**src/rtl/stack_mem_ctrl_if.sv**
```systemverilog
// Bundles the command, response, status and stack-RAM signals of stack_mem_ctrl.
// The master side is the environment (CPU strobes, response consumer, RAM read data).
interface stack_mem_ctrl_if #(
    parameter int DATA_W = 8,
    parameter int AW     = 4
);
    logic              cmd_valid;
    logic              cmd_ready;
    logic [1:0]        cmd_op;
    logic [DATA_W-1:0] cmd_data;
    logic              rsp_valid;
    logic              rsp_ready;
    logic [DATA_W-1:0] rsp_data;
    logic              err_overflow;
    logic              err_underflow;
    logic [AW:0]       count;
    logic              empty;
    logic              full;
    logic              ram_we;
    logic              ram_re;
    logic [AW-1:0]     ram_addr;
    logic [DATA_W-1:0] ram_wdata;
    logic [DATA_W-1:0] ram_rdata;

    modport master (
        output cmd_valid, cmd_op, cmd_data, rsp_ready, ram_rdata,
        input  cmd_ready, rsp_valid, rsp_data, err_overflow, err_underflow,
               count, empty, full, ram_we, ram_re, ram_addr, ram_wdata
    );

    modport slave (
        input  cmd_valid, cmd_op, cmd_data, rsp_ready, ram_rdata,
        output cmd_ready, rsp_valid, rsp_data, err_overflow, err_underflow,
               count, empty, full, ram_we, ram_re, ram_addr, ram_wdata
    );
endinterface

```
**src/rtl/stack_mem_ctrl.sv**
```systemverilog
// Stack sequencer for a single-port synchronous RAM: owns the stack pointer and
// turns PUSH/POP/TOS/CLEAR into RAM write/read sequences with a valid/ready response.
module stack_mem_ctrl #(
    parameter int DATA_W = 8,
    parameter int AW     = 4
) (
    input logic             clk,
    input logic             rst,
    stack_mem_ctrl_if.slave bus_io
);
    localparam logic [2:0] S_IDLE = 3'd0;
    localparam logic [2:0] S_WR   = 3'd1;
    localparam logic [2:0] S_RD   = 3'd2;
    localparam logic [2:0] S_RCAP = 3'd3;
    localparam logic [2:0] S_RESP = 3'd4;

    localparam logic [1:0] OP_PUSH  = 2'b00;
    localparam logic [1:0] OP_POP   = 2'b01;
    localparam logic [1:0] OP_TOS   = 2'b10;
    localparam logic [1:0] OP_CLEAR = 2'b11;

    localparam logic [AW:0] DEPTH_C = {1'b1, {AW{1'b0}}};
    localparam logic [AW:0] ONE_C   = {{AW{1'b0}}, 1'b1};
    localparam logic [AW:0] ZERO_C  = {(AW+1){1'b0}};

    logic [2:0]        state_q, state_d;
    logic [AW:0]       sp_q, sp_d;
    logic [DATA_W-1:0] wlatch_q, wlatch_d;
    logic [DATA_W-1:0] rsp_data_q, rsp_data_d;
    logic              is_pop_q, is_pop_d;
    logic              ovf_q, ovf_d;
    logic              unf_q, unf_d;

    logic              accept_s;
    logic              empty_s;
    logic              full_s;
    logic [AW:0]       sp_m1_s;

    assign accept_s = bus_io.cmd_valid && (state_q == S_IDLE);
    assign empty_s  = (sp_q == ZERO_C);
    assign full_s   = (sp_q == DEPTH_C);
    assign sp_m1_s  = sp_q - ONE_C;

    // Next-state, stack pointer and data-latch decode.
    always_comb begin
        state_d    = state_q;
        sp_d       = sp_q;
        wlatch_d   = wlatch_q;
        rsp_data_d = rsp_data_q;
        is_pop_d   = is_pop_q;
        ovf_d      = 1'b0;
        unf_d      = 1'b0;
        case (state_q)
            S_IDLE: begin
                if (accept_s) begin
                    case (bus_io.cmd_op)
                        OP_PUSH: begin
                            if (full_s) begin
                                ovf_d = 1'b1;
                            end else begin
                                wlatch_d = bus_io.cmd_data;
                                state_d  = S_WR;
                            end
                        end
                        OP_POP, OP_TOS: begin
                            if (empty_s) begin
                                unf_d = 1'b1;
                            end else begin
                                is_pop_d = (bus_io.cmd_op == OP_POP);
                                state_d  = S_RD;
                            end
                        end
                        OP_CLEAR: sp_d = ZERO_C;
                        default:  sp_d = sp_q;
                    endcase
                end else begin
                    state_d = S_IDLE;
                end
            end
            S_WR: begin
                sp_d    = sp_q + ONE_C;
                state_d = S_IDLE;
            end
            S_RD: begin
                // The pointer drops here so count already reflects the pop during RCAP.
                if (is_pop_q) begin
                    sp_d = sp_m1_s;
                end else begin
                    sp_d = sp_q;
                end
                state_d = S_RCAP;
            end
            S_RCAP: begin
                rsp_data_d = bus_io.ram_rdata;
                state_d    = S_RESP;
            end
            S_RESP: begin
                if (bus_io.rsp_ready) begin
                    state_d = S_IDLE;
                end else begin
                    state_d = S_RESP;
                end
            end
            default: state_d = S_IDLE;
        endcase
    end

    // State and datapath registers; reset aborts any in-flight op.
    always_ff @(posedge clk or posedge rst) begin
        if (rst) begin
            state_q    <= S_IDLE;
            sp_q       <= ZERO_C;
            wlatch_q   <= {DATA_W{1'b0}};
            rsp_data_q <= {DATA_W{1'b0}};
            is_pop_q   <= 1'b0;
            ovf_q      <= 1'b0;
            unf_q      <= 1'b0;
        end else begin
            state_q    <= state_d;
            sp_q       <= sp_d;
            wlatch_q   <= wlatch_d;
            rsp_data_q <= rsp_data_d;
            is_pop_q   <= is_pop_d;
            ovf_q      <= ovf_d;
            unf_q      <= unf_d;
        end
    end

    // RAM strobes are Moore outputs of state and pointer, idle-zero elsewhere.
    always_comb begin
        bus_io.ram_we    = 1'b0;
        bus_io.ram_re    = 1'b0;
        bus_io.ram_addr  = {AW{1'b0}};
        bus_io.ram_wdata = {DATA_W{1'b0}};
        case (state_q)
            S_WR: begin
                bus_io.ram_we    = 1'b1;
                bus_io.ram_addr  = sp_q[AW-1:0];
                bus_io.ram_wdata = wlatch_q;
            end
            S_RD: begin
                bus_io.ram_re   = 1'b1;
                bus_io.ram_addr = sp_m1_s[AW-1:0];
            end
            default: begin
                bus_io.ram_we = 1'b0;
                bus_io.ram_re = 1'b0;
            end
        endcase
    end

    assign bus_io.cmd_ready     = (state_q == S_IDLE);
    assign bus_io.rsp_valid     = (state_q == S_RESP);
    assign bus_io.rsp_data      = rsp_data_q;
    assign bus_io.err_overflow  = ovf_q;
    assign bus_io.err_underflow = unf_q;
    assign bus_io.count         = sp_q;
    assign bus_io.empty         = empty_s;
    assign bus_io.full          = full_s;

endmodule

```
**src/flat_wrapper.sv**
```systemverilog
// flat-port wrapper written by rule: the top's interface ports become plain ports
module stack_mem_ctrl_flat 
#(
    parameter int DATA_W = 8,
    parameter int AW     = 4
)
  (clk, rst, bus_io_cmd_valid, bus_io_cmd_op, bus_io_cmd_data, bus_io_rsp_ready, bus_io_ram_rdata, bus_io_cmd_ready, bus_io_rsp_valid, bus_io_rsp_data, bus_io_err_overflow, bus_io_err_underflow, bus_io_count, bus_io_empty, bus_io_full, bus_io_ram_we, bus_io_ram_re, bus_io_ram_addr, bus_io_ram_wdata);
  stack_mem_ctrl_if #(.DATA_W(DATA_W), .AW(AW)) bus_io_i ();
  input logic clk;
  input logic rst;
  input wire logic [$bits(bus_io_i.cmd_valid)-1:0] bus_io_cmd_valid;
  input wire logic [$bits(bus_io_i.cmd_op)-1:0] bus_io_cmd_op;
  input wire logic [$bits(bus_io_i.cmd_data)-1:0] bus_io_cmd_data;
  input wire logic [$bits(bus_io_i.rsp_ready)-1:0] bus_io_rsp_ready;
  input wire logic [$bits(bus_io_i.ram_rdata)-1:0] bus_io_ram_rdata;
  output wire logic [$bits(bus_io_i.cmd_ready)-1:0] bus_io_cmd_ready;
  output wire logic [$bits(bus_io_i.rsp_valid)-1:0] bus_io_rsp_valid;
  output wire logic [$bits(bus_io_i.rsp_data)-1:0] bus_io_rsp_data;
  output wire logic [$bits(bus_io_i.err_overflow)-1:0] bus_io_err_overflow;
  output wire logic [$bits(bus_io_i.err_underflow)-1:0] bus_io_err_underflow;
  output wire logic [$bits(bus_io_i.count)-1:0] bus_io_count;
  output wire logic [$bits(bus_io_i.empty)-1:0] bus_io_empty;
  output wire logic [$bits(bus_io_i.full)-1:0] bus_io_full;
  output wire logic [$bits(bus_io_i.ram_we)-1:0] bus_io_ram_we;
  output wire logic [$bits(bus_io_i.ram_re)-1:0] bus_io_ram_re;
  output wire logic [$bits(bus_io_i.ram_addr)-1:0] bus_io_ram_addr;
  output wire logic [$bits(bus_io_i.ram_wdata)-1:0] bus_io_ram_wdata;
  assign bus_io_i.cmd_valid = bus_io_cmd_valid;
  assign bus_io_i.cmd_op = bus_io_cmd_op;
  assign bus_io_i.cmd_data = bus_io_cmd_data;
  assign bus_io_i.rsp_ready = bus_io_rsp_ready;
  assign bus_io_i.ram_rdata = bus_io_ram_rdata;
  assign bus_io_cmd_ready = bus_io_i.cmd_ready;
  assign bus_io_rsp_valid = bus_io_i.rsp_valid;
  assign bus_io_rsp_data = bus_io_i.rsp_data;
  assign bus_io_err_overflow = bus_io_i.err_overflow;
  assign bus_io_err_underflow = bus_io_i.err_underflow;
  assign bus_io_count = bus_io_i.count;
  assign bus_io_empty = bus_io_i.empty;
  assign bus_io_full = bus_io_i.full;
  assign bus_io_ram_we = bus_io_i.ram_we;
  assign bus_io_ram_re = bus_io_i.ram_re;
  assign bus_io_ram_addr = bus_io_i.ram_addr;
  assign bus_io_ram_wdata = bus_io_i.ram_wdata;
  stack_mem_ctrl #(.DATA_W(DATA_W), .AW(AW)) u_core (.clk(clk), .rst(rst), .bus_io(bus_io_i));
endmodule
```
**config.mk**
```make
export PLATFORM = asap7
export DESIGN_NAME = stack_mem_ctrl_flat
export DESIGN_NICKNAME = d
export VERILOG_FILES = /design/src/rtl/stack_mem_ctrl_if.sv /design/src/rtl/stack_mem_ctrl.sv /design/src/flat_wrapper.sv
export SDC_FILE = /design/constraint.sdc
export NUM_CORES = 1
export LEC_CHECK = 0
export ABC_CLOCK_PERIOD_IN_PS = 269
export BUFFER_PORTS_ARGS = -buffer_cell BUFx2_ASAP7_75t_R
export CORE_MARGIN = 2
export CORE_UTILIZATION = 45
export CORNER = TC
export CTS_BUF_LIST = BUFx4_ASAP7_75t_R BUFx8_ASAP7_75t_R BUFx16f_ASAP7_75t_R
export DETAILED_ROUTE_END_ITERATION = 8
export MAX_ROUTING_LAYER = M5
export PLACE_DENSITY_LB_ADDON = 0.05
export SLEW_MARGIN = 20
export SYNTH_ARGS = -nofsm -noshare
export SYNTH_HDL_FRONTEND = slang
export SYNTH_SLANG_ARGS = --single-unit
```
**constraint.sdc**
```tcl
# times in ps, capacitances in fF
create_clock -name clk -period 269 [get_ports clk]
set_clock_uncertainty 10 [all_clocks]
set_input_delay 53.8 -clock clk [delete_from_list [all_inputs] [get_ports clk]]
set_output_delay 53.8 -clock clk [all_outputs]
set_load 0.5 [all_outputs]
```
# Yosys cells after proc, flatten, opt, wreduce, memory -nomap -nowiden
# Index checks and enable logic that the tools add are counted.
# word_totals
reg_bits	27
in_bits	22
out_inout_bits	33
wordCells	57
# classes
addsub	2
n_eq_ne	14
mux	22
bitwise_logic	2
n_reduce_logical	10
# op_table
cell	count
$mux W5	3
$pmux W5 S3	1
$mux W3	4
$ne A4 B4 Y1 const B	3
$pmux W3 S4	1
$reduce_and A4 Y1	3
$mux W1	10
$mux W8	1
$pmux W4 S2	1
$eq A3 B2 Y1 const B	2
$ne A2 B1 Y1 const B	3
$pmux W3 S2	1
$add A5 B1 Y5 const B	1
$eq A5 B5 Y1 const B	1
$logic_not A5 Y1	1
$sub A5 B1 Y5 const B	1
$eq A2 B2 Y1 const B	2
$eq A3 B1 Y1 const B	1
$eq A3 B3 Y1 const B	1
$logic_not A3 Y1	1
$reduce_and A3 Y1	1
$reduce_bool A3 Y1	1
$eq A2 B1 Y1 const B	1
$logic_not A2 Y1	1
other kinds (3)	4

# Depth between registers and ports, before layout
# Gate-level depths: netlist of run 1.
# depth
word_depth	5
depth_mapped	8
ltp_nobuf	6

# Worst setup path before layout of run 1
# No wires, ideal clock.
# synth_timing
path_type	register -> output
start	register u_core.state_q[2]
end	output port bus_io_ram_addr[2]
arrival_ps	219.5
required_ps	205.2
setup_slack_ps	-14.3
path_stages_with_launch	7
path_buffers	1
cell_sequence	DFFASRHQNx1 INVx1 OR3x1 INVx2 BUFx3 AO21x1 AO22x1
# synth_via
elab_chain_cells	2
elab_cells_between_ends	3
classes_between	eq/ne: 2; mux: 1
# synth_lines
element	line	rtl
start, declared	stack_mem_ctrl.sv:26	logic [2:0] state_q, state_d;
start signal, assigned	stack_mem_ctrl.sv:119	state_q <= state_d;
$eq A3 B2 Y1 / $eq A3 B1 Y1 (equally long branches)	stack_mem_ctrl.sv:135	case (state_q)
$pmux W4 S2 (*)	stack_mem_ctrl.sv:135	
end, declared	flat_wrapper.sv:26	output wire logic [$bits(bus_io_i.ram_addr)-1:0] bus_io_ram_addr;
# Every way passes the cells marked *; elsewhere a longest branch is shown, timed or not.

# Worst setup path in the final report of run 1
# layout_timing
start	register u_core.state_q[0]
end	output port bus_io_ram_addr[2]
# Same word-level chain as after synthesis.

==> qor.log, run 1 <==
[outcome] outcome finished, violations left
[outcome] violations in the final reports setup timing
[clock_network] sink count of the clock tree 27
[final_layout] area of the multi-input gates 11.2 um2
[critical_path] startpoint kind of the worst setup timing path flip-flop
[sta] setup violation total in the final timing report 28
[logic_synthesis] sequential-to-total area share from yosys stat 0.448
[placement] Port Buffer Count 54
[sta] Achievable Freq 3040 MHz
[floorplan] floorplan row count 25
[flow_run] max-cap viol count 0
[critical_path] Crit. End Element output pin
[final_layout] layout net count 308
[logic_synthesis] largest cells by area after synthesis DFFASRHQNx1 45%, OA21x2 9.8%, NAND2x1 5.0%
[sta] share of the clock period used by the worst path 1.22
[worst_hold_path] type of the worst min-delay path in2reg
[drt] Wirelength per Cell 1.77 um
[final_layout] post-route non-filler standard cell count 335
[final_layout] Diodes inserted 0
[drt] post-detailed-route count of antenna-violating nets 0
[worst_hold_path] WHS Endpoint u_core.wlatch_q[1]
[worst_hold_path] beginning of the worst hold path bus_io_cmd_data[1]
[clock_network] clock root buffer BUFx4
[critical_path] highest net fanout along the worst path 6
[floorplan] core outline area 47.4 um2
[clock_network] clock tree from TritonCTS done
[power] Pwr per Cell Area 25,600 nW/um2
[floorplan] Horiz. Die Dim 11.1 um
[drt] vias per cell 5.78
[critical_path] Register-to-Register Path Depth 7
[floorplan] number of top-level pins 55
[final_layout] share of cells above drive strength 1 0.565
[logic_synthesis] number of storage elements in the synthesis netlist 27
[sta] slew margin rel. 0.750
[logic_synthesis] Synth top area share 0.448
[logic_synthesis] total number of yosys warnings 1
[sta] number of endpoints with negative hold slack in the final report 0
[placement] HPWL Detailed 447 um
[critical_path] endpoint of the lowest-slack register-to-register path u_core.wlatch_q[2]
[sta] hold_ws 5.82 ps
[drt] total via count in the routed design 1,935
[grt] number of global-route vias before repair 1,872
[placement] Final GP Congestion 0.616
[critical_path] worst r2r src u_core.bus_io.count[1]
[floorplan] Vert. Die Dim 11.1 um
[critical_path] startpoint-to-endpoint class of the critical path reg2out
[drt] drt first-iter violations 64
[clock_network] Clock Tree Buf Depth 2
[logic_synthesis] async set-reset flop share out of synthesis 1.00
[final_layout] fill cell total of the finished layout 241
[critical_path] slack of the worst reg-to-reg path -22 ps
[clock_network] cts bufs inserted 3
[sta] Setup Total Neg Slack -946 ps
[sta] final count of pins violating max slew 0
[sta] RSZ-0062 raised after global routing true
[clock_network] clock latency of the later-clocked register in the worst-skew pair 56 ps
[logic_synthesis] cell type with the largest total area after synthesis DFFASRHQNx1
[clock_network] clock slew at the register clock pins of the worst setup and hold paths 30 ps
[final_layout] commonest cells after routing, fill and taps aside 43 x BUFx3, 36 x BUFx2, 27 x DFFASRHQNx1, 27 x TIEHIx1, 23 x INVx1
[floorplan] initial core utilization 0.482
[logic_synthesis] Post-synth top flop DFFASRHQNx1
[grt] pin count of the biggest net entering global routing 28
[logic_synthesis] post-synthesis cell type count 32
[grt] wire length of the first global-routing pass 904 um
[power] Static Leak 31.4 nW
[final_layout] final cell utilization of the core 0.735
[placement] Placed Instances 311
[logic_synthesis] post-synthesis cell count 166
[drt] # DRC 0
[floorplan] die outline area 124 um2
[worst_hold_path] hold path depth 2
[final_layout] Sequential cell area 10.2 um2
[logic_synthesis] Avg Synthesized Cell Area 0.138 um2
[grt] gr ovfl total 0
[placement] pre-CTS setup slack -1.63 ps
[sta] Min Clock Period, post-route 329 ps
[drt] Routed Wire Length 593 um
[sta] actual transition at the worst max-transition pin 79.8 ps
[sta] Setup WS post-layout -60.3 ps
[critical_path] arrival time reported for the critical path endpoint 265 ps
[final_layout] area overhead of the layout relative to synthesis 52.5%
[logic_synthesis] Post-Synthesis Cell Area 22.8 um2
[grt] overall fraction of global-route tracks in use 0.0739
[critical_path] data required time at the worst endpoint 205 ps
[power] maximum vdd drop 5.92 mV
[final_layout] most common cell after layout, fill and taps aside BUFx3
[drt] TritonRoute pass-1 iters 3
[clock_network] count of H-tree levels built during CTS 1
[where the power goes]
| part | switching [mW] | leakage (nW) | total, mW | internal (mW) |
|---|---|---|---|---|
| Sequential | 0.0445 | 4.70 | 0.236 | 0.191 |
| Clock | 0.0382 | 0.460 | 0.0605 | 0.0223 |
| Combinational | 0.243 | 26.3 | 0.594 | 0.351 |
| Total | 0.326 | 31.4 | 0.890 | 0.564 |
[worst max-delay path, cell delays in order, from the launching register on]
cell and delay [ps]:
DFFASRHQNx1 70, BUFx3 26, OR3x1 35, INVx2 20, AO21x1 20, AO22x1 22
BUFx3 17
[worst max-delay path by stage]
stage,to,start,depth (start not counted)
after CTS,bus_io_ram_addr[2],u_core.state_q[0],6
after detailed placement,bus_io_ram_addr[2],u_core.state_q[2],6
after global routing,bus_io_ram_addr[2],u_core.state_q[0],6
final,bus_io_ram_addr[2],u_core.state_q[0],6
after global placement,bus_io_ram_addr[1],u_core.state_q[1],6
after floorplan,u_core.wlatch_q[1],u_core.state_q[1],7
[routing by layer]
layer	GRT usage	routed length, um	vias to the layer above
M5	0.0193	27	0
M7	-	0	-
M4	0.0327	74	30
M6	-	0	0
M1	-	-	757
M2	0.111	199	1009
M3	0.114	291	139
[flip-flops by register name, indices dropped and copies added (netlist names)]
register                     count
u_core.bus_io.err_overflow       1
u_core.bus_io.rsp_data           8
u_core.wlatch_q                  8
u_core.is_pop_q                  1
u_core.state_q                   3
u_core.bus_io.err_underflow      1
u_core.bus_io.count              5
[synthesized netlist by cell type, types with 2 or more instances]
| library cell | count |
|---|---|
| BUFx6f | 3 |
| OAI22x1 | 3 |
| INVx1 | 25 |
| OR3x1 | 5 |
| DFFASRHQNx1 | 27 |
| AND3x1 | 10 |
| NOR2x1 | 10 |
| AND2x2 | 2 |
| BUFx2 | 4 |
| AO21x1 | 7 |
| INVx2 | 2 |
| NAND2x1 | 13 |
| AOI21x1 | 2 |
| OA21x2 | 22 |
| AO22x1 | 4 |
| AND4x1 | 2 |
| OR4x1 | 2 |
| OR2x2 | 8 |
| AND4x2 | 2 |
[what timing repair did]
item | in CTS | in global routing
gates resized for setup | 33 | 19
hold buffers | 0 | 0
setup endpoints to repair | 25 | 32
pin swaps | 7 | 6
gates cloned | 1 | 1
setup buffers | 13 | 7
[cell families (layout without fill, tap and decap cells)]
family,after synthesis,in the layout,synth area share
simple gates,57,57,0.230
xor+xnor,2,2,0.0140
flops,27,27,0.448
compound gates,43,43,0.206
buf+inv,36,129,0.100
other cells,1,27,0.00192
[cell type report]
| class | count | area share |
|---|---|---|
| Sequential cell | 27 | 0.294 |
| Timing Repair inverter | 1 | 0.00168 |
| Clock inverter | 1 | 0.00251 |
| Tie cell | 27 | 0.0339 |
| Timing Repair Buffer | 97 | 0.260 |
| Tap cell | 50 | 0.0419 |
| Clock buffer | 3 | 0.00879 |
| Multi-Input combinational cell | 102 | 0.321 |
| Inverter | 27 | 0.0360 |
[stage by stage]
stage                     area [um2]  total power [mW]
final                           34.8             0.890
after global routing            34.8             0.925
after CTS                       33.3             0.844
after detailed placement        30.6             0.693
after global placement          30.6             0.687
after floorplan                 24.0             0.533
Power figures use the tool's default switching activity.
==> run 2: changes to the inputs <==
--- a/config.mk
+++ b/config.mk
@@ -8,12 +8,13 @@
 export ABC_CLOCK_PERIOD_IN_PS = 269
 export BUFFER_PORTS_ARGS = -buffer_cell BUFx2_ASAP7_75t_R
 export CORE_MARGIN = 2
-export CORE_UTILIZATION = 45
+export CORE_UTILIZATION = 46
 export CORNER = TC
 export CTS_BUF_LIST = BUFx4_ASAP7_75t_R BUFx8_ASAP7_75t_R BUFx16f_ASAP7_75t_R
 export DETAILED_ROUTE_END_ITERATION = 8
 export MAX_ROUTING_LAYER = M5
 export PLACE_DENSITY_LB_ADDON = 0.05
+export RECOVER_POWER = 100
 export SLEW_MARGIN = 20
 export SYNTH_ARGS = -nofsm -noshare
 export SYNTH_HDL_FRONTEND = slang
==> run 2 against run 1 <==
Compared with the run above: the flow still finishes with violations (setup timing); count of clock-buffer cells in the layout did not move; via count increased by 0.88%; register-to-register slack hardly changed; largest power group unchanged; clock power grew 1%; design area shrank 1.0%; routed wire length down 6.2%; flip-flop and latch count unchanged; cell count shrank 0.30%.
==> qor.log, run 2 (synthesis results as in run 1) <==
[outcome] outcome finished, violations left [unchanged]
[outcome] violations in the final reports setup timing [unchanged]
[sta] Setup WS post-layout -51.7 ps [was -60.3 ps]
[floorplan] initial core utilization 0.486 [was 0.482]
[clock_network] Hold Buf Count CTS 0 [unchanged]
[sta] RSZ-0062 raised after global routing true [unchanged]
[worst_hold_path] hold path depth 2 [unchanged]
[floorplan] Horiz. Die Dim 11.0 um [was 11.1 um]
[final_layout] Diodes inserted 0 [unchanged]
[drt] drt first-iter violations 49 [was 64]
[power] maximum vdd drop 5.50 mV [was 5.92 mV]
[drt] Wirelength per Cell 1.66 um [was 1.77 um]
[sta] Min Clock Period, post-route 321 ps [was 329 ps]
[final_layout] final cell utilization of the core 0.733 [was 0.735]
[placement] Final GP Congestion 0.594 [was 0.616]
[critical_path] Register-to-Register Path Depth 7 [unchanged]
[sta] slew margin rel. 0.640 [was 0.750]
[final_layout] area overhead of the layout relative to synthesis 50.9% [was 52.5%]
[sta] number of endpoints with negative hold slack in the final report 0 [unchanged]
[grt] wire length of the first global-routing pass 834 um [was 904 um]
[critical_path] Crit. End Element output pin [unchanged]
[power] final total power 0.873 mW [was 0.890 mW]
[critical_path] worst r2r src u_core.bus_io.count[2] [was u_core.bus_io.count[1]]
[floorplan] floorplan row count 25 [unchanged]
[critical_path] max incr delay on CP 68 ps [was 70 ps]
[final_layout] post-route non-filler standard cell count 334 [was 335]
[drt] vias per cell 5.84 [was 5.78]
[sta] actual transition at the worst max-transition pin 115 ps [was 79.8 ps]
[drt] TritonRoute pass-1 iters 4 [was 3]
[critical_path] highest net fanout along the worst path 7 [was 6]
[critical_path] chain of cells forming the critical path INVx1, OR3x2, INVx3, AO21x1, AO22x1, BUFx3 [was BUFx3, OR3x1, INVx2, AO21x1, AO22x1, BUFx3]
[worst_hold_path] WHS Endpoint u_core.wlatch_q[4] [was u_core.wlatch_q[1]]
[drt] Routed Wire Length 556 um [was 593 um]
[sta] share of the clock period used by the worst path 1.19 [was 1.22]
[clock_network] Clock Tree Buf Depth 2 [unchanged]
[placement] Placed Instances 310 [was 311]
[sta] Achievable Freq 3120 MHz [was 3040 MHz]
[critical_path] data required time at the worst endpoint 205 ps [about the same]
[critical_path] critical path launch point u_core.state_q[0] [unchanged]
[critical_path] slack of the worst reg-to-reg path -22 ps [about the same]
[final_layout] commonest cells after routing, fill and taps aside 45 x BUFx3, 37 x BUFx2, 27 x DFFASRHQNx1, 27 x TIEHIx1, 22 x OA21x2 [was 43 x BUFx3, 36 x BUFx2, 27 x DFFASRHQNx1, 27 x TIEHIx1, 23 x INVx1]
[clock_network] count of H-tree levels built during CTS 1 [unchanged]
[floorplan] core outline area 47.0 um2 [was 47.4 um2]
[grt] number of global-route vias before repair 1,759 [was 1,872]
[floorplan] die outline area 122 um2 [was 124 um2]
[power] Pwr per Cell Area 25,300 nW/um2 [was 25,600 nW/um2]
[critical_path] startpoint-to-endpoint class of the critical path reg2out [unchanged]
[clock_network] clock latency of the later-clocked register in the worst-skew pair 56 ps [about the same]
[worst_hold_path] type of the worst min-delay path in2reg [unchanged]
[critical_path] startpoint kind of the worst setup timing path flip-flop [unchanged]
[clock_network] sink count of the clock tree 27 [unchanged]
[final_layout] share of cells above drive strength 1 0.570 [was 0.565]
[placement] HPWL Detailed 418 um [was 447 um]
[flow_run] max-cap viol count 0 [unchanged]
[critical_path] endpoint of the lowest-slack register-to-register path u_core.wlatch_q[5] [was u_core.wlatch_q[2]]
[critical_path] slowest CP cell DFFASRHQNx1 [unchanged]
[grt] gr ovfl total 0 [unchanged]
[worst_hold_path] beginning of the worst hold path bus_io_cmd_data[4] [was bus_io_cmd_data[1]]
[sta] hold_ws 4.93 ps [was 5.82 ps]
[final_layout] layout net count 307 [was 308]
[clock_network] clock slew at the register clock pins of the worst setup and hold paths 30 ps [about the same]
[drt] total via count in the routed design 1,952 [was 1,935]
[sta] final count of pins violating max slew 0 [unchanged]
[grt] pin count of the biggest net entering global routing 28 [unchanged]
[final_layout] most common cell after layout, fill and taps aside BUFx3 [unchanged]
[clock_network] clock root buffer BUFx4 [unchanged]
[power] Static Leak 30.7 nW [was 31.4 nW]
[floorplan] Vert. Die Dim 11.0 um [was 11.1 um]
[drt] # DRC 0 [unchanged]
[placement] Port Buffer Count 54 [unchanged]
[grt] overall fraction of global-route tracks in use 0.0677 [was 0.0739]
[critical_path] arrival time reported for the critical path endpoint 257 ps [was 265 ps]
[sta] setup violation total in the final timing report 28 [unchanged]
[floorplan] number of top-level pins 55 [unchanged]
[drt] post-detailed-route count of antenna-violating nets 0 [unchanged]
[clock_network] clock tree from TritonCTS done [unchanged]
[clock_network] cts bufs inserted 3 [unchanged]
==> run 2: changes by cell type in the layout (fill, tap and decap cells not counted), moves of 2 or more <==
cell,delta
BUFx3,+2
BUFx4f,-2
INVx1,-3
INVx3,+2
==> run 2: metal layers <==
metal  wire (um)  global-route usage  up-vias
M7             0                   -        -
M6             0                   -        0
M5            37              0.0278        0
M4            57              0.0238       35
M3           256              0.0933      122
M2           204               0.111     1040
M1             -                   -      755
==> run 2: worst max path at each step <==
stage / cells past startpoint / endpoint / slack, ps
final: 6 / bus_io_ram_addr[2] / -52
after global routing: 6 / bus_io_ram_addr[2] / -60
after CTS: 6 / bus_io_ram_addr[2] / -54
after detailed placement: 6 / bus_io_ram_addr[2] / 1
after global placement: 6 / bus_io_ram_addr[2] / 6
after floorplan: 7 / u_core.wlatch_q[1] / -4
==> run 2: layout make-up <==
class	count	area, um2
multi-input cells	102	11.0
clock buffers	3	0.306
well taps	50	1.46
fillers	241	12.6
flip-flops and latches	27	10.2
tie cells	27	1.18
inverters	27	1.36
repair buffers	97	8.82
clock inverters	1	0.0875
==> run 2: where the power goes <==
part / leakage, nW / switching (mW) / internal, mW / total [mW]
Combinational: 25.5 / 0.240 / 0.337 / 0.576
Sequential: 4.70 / 0.0444 / 0.191 / 0.235
Clock: 0.460 / 0.0388 / 0.0223 / 0.0611
==> run 2: repair_timing <==
| item | in CTS | in global routing |
|---|---|---|
| setup buffers | 9 | 12 |
| endpoints found under the setup margin | 19 | 30 |
| gates resized for setup | 22 | 41 |
| pin swaps | 8 | 9 |
| cloned | 0 | 2 |
==> run 2: per-stage QoR <==
stage	TNS, ps	area (um2)	worst slack (ps)
2_1_floorplan	-6.55	24.0	-3.63
4_1_cts	-768	32.1	-54.4
5_1_grt	-1019	34.5	-60.2
6_report	-810	34.5	-51.7
3_3_place_gp	0	30.4	5.67
3_5_place_dp	0	30.4	1.30
==> run 2: critical path, delay by kind of cell, from the launching register on <==
| family | cells | cell delay, ps |
|---|---|---|
| AOI/OAI and AO/OA | 2 | 41 |
| buffers and inverters | 3 | 48 |
| DFF | 1 | 68 |
| and+or+nand+nor | 1 | 44 |
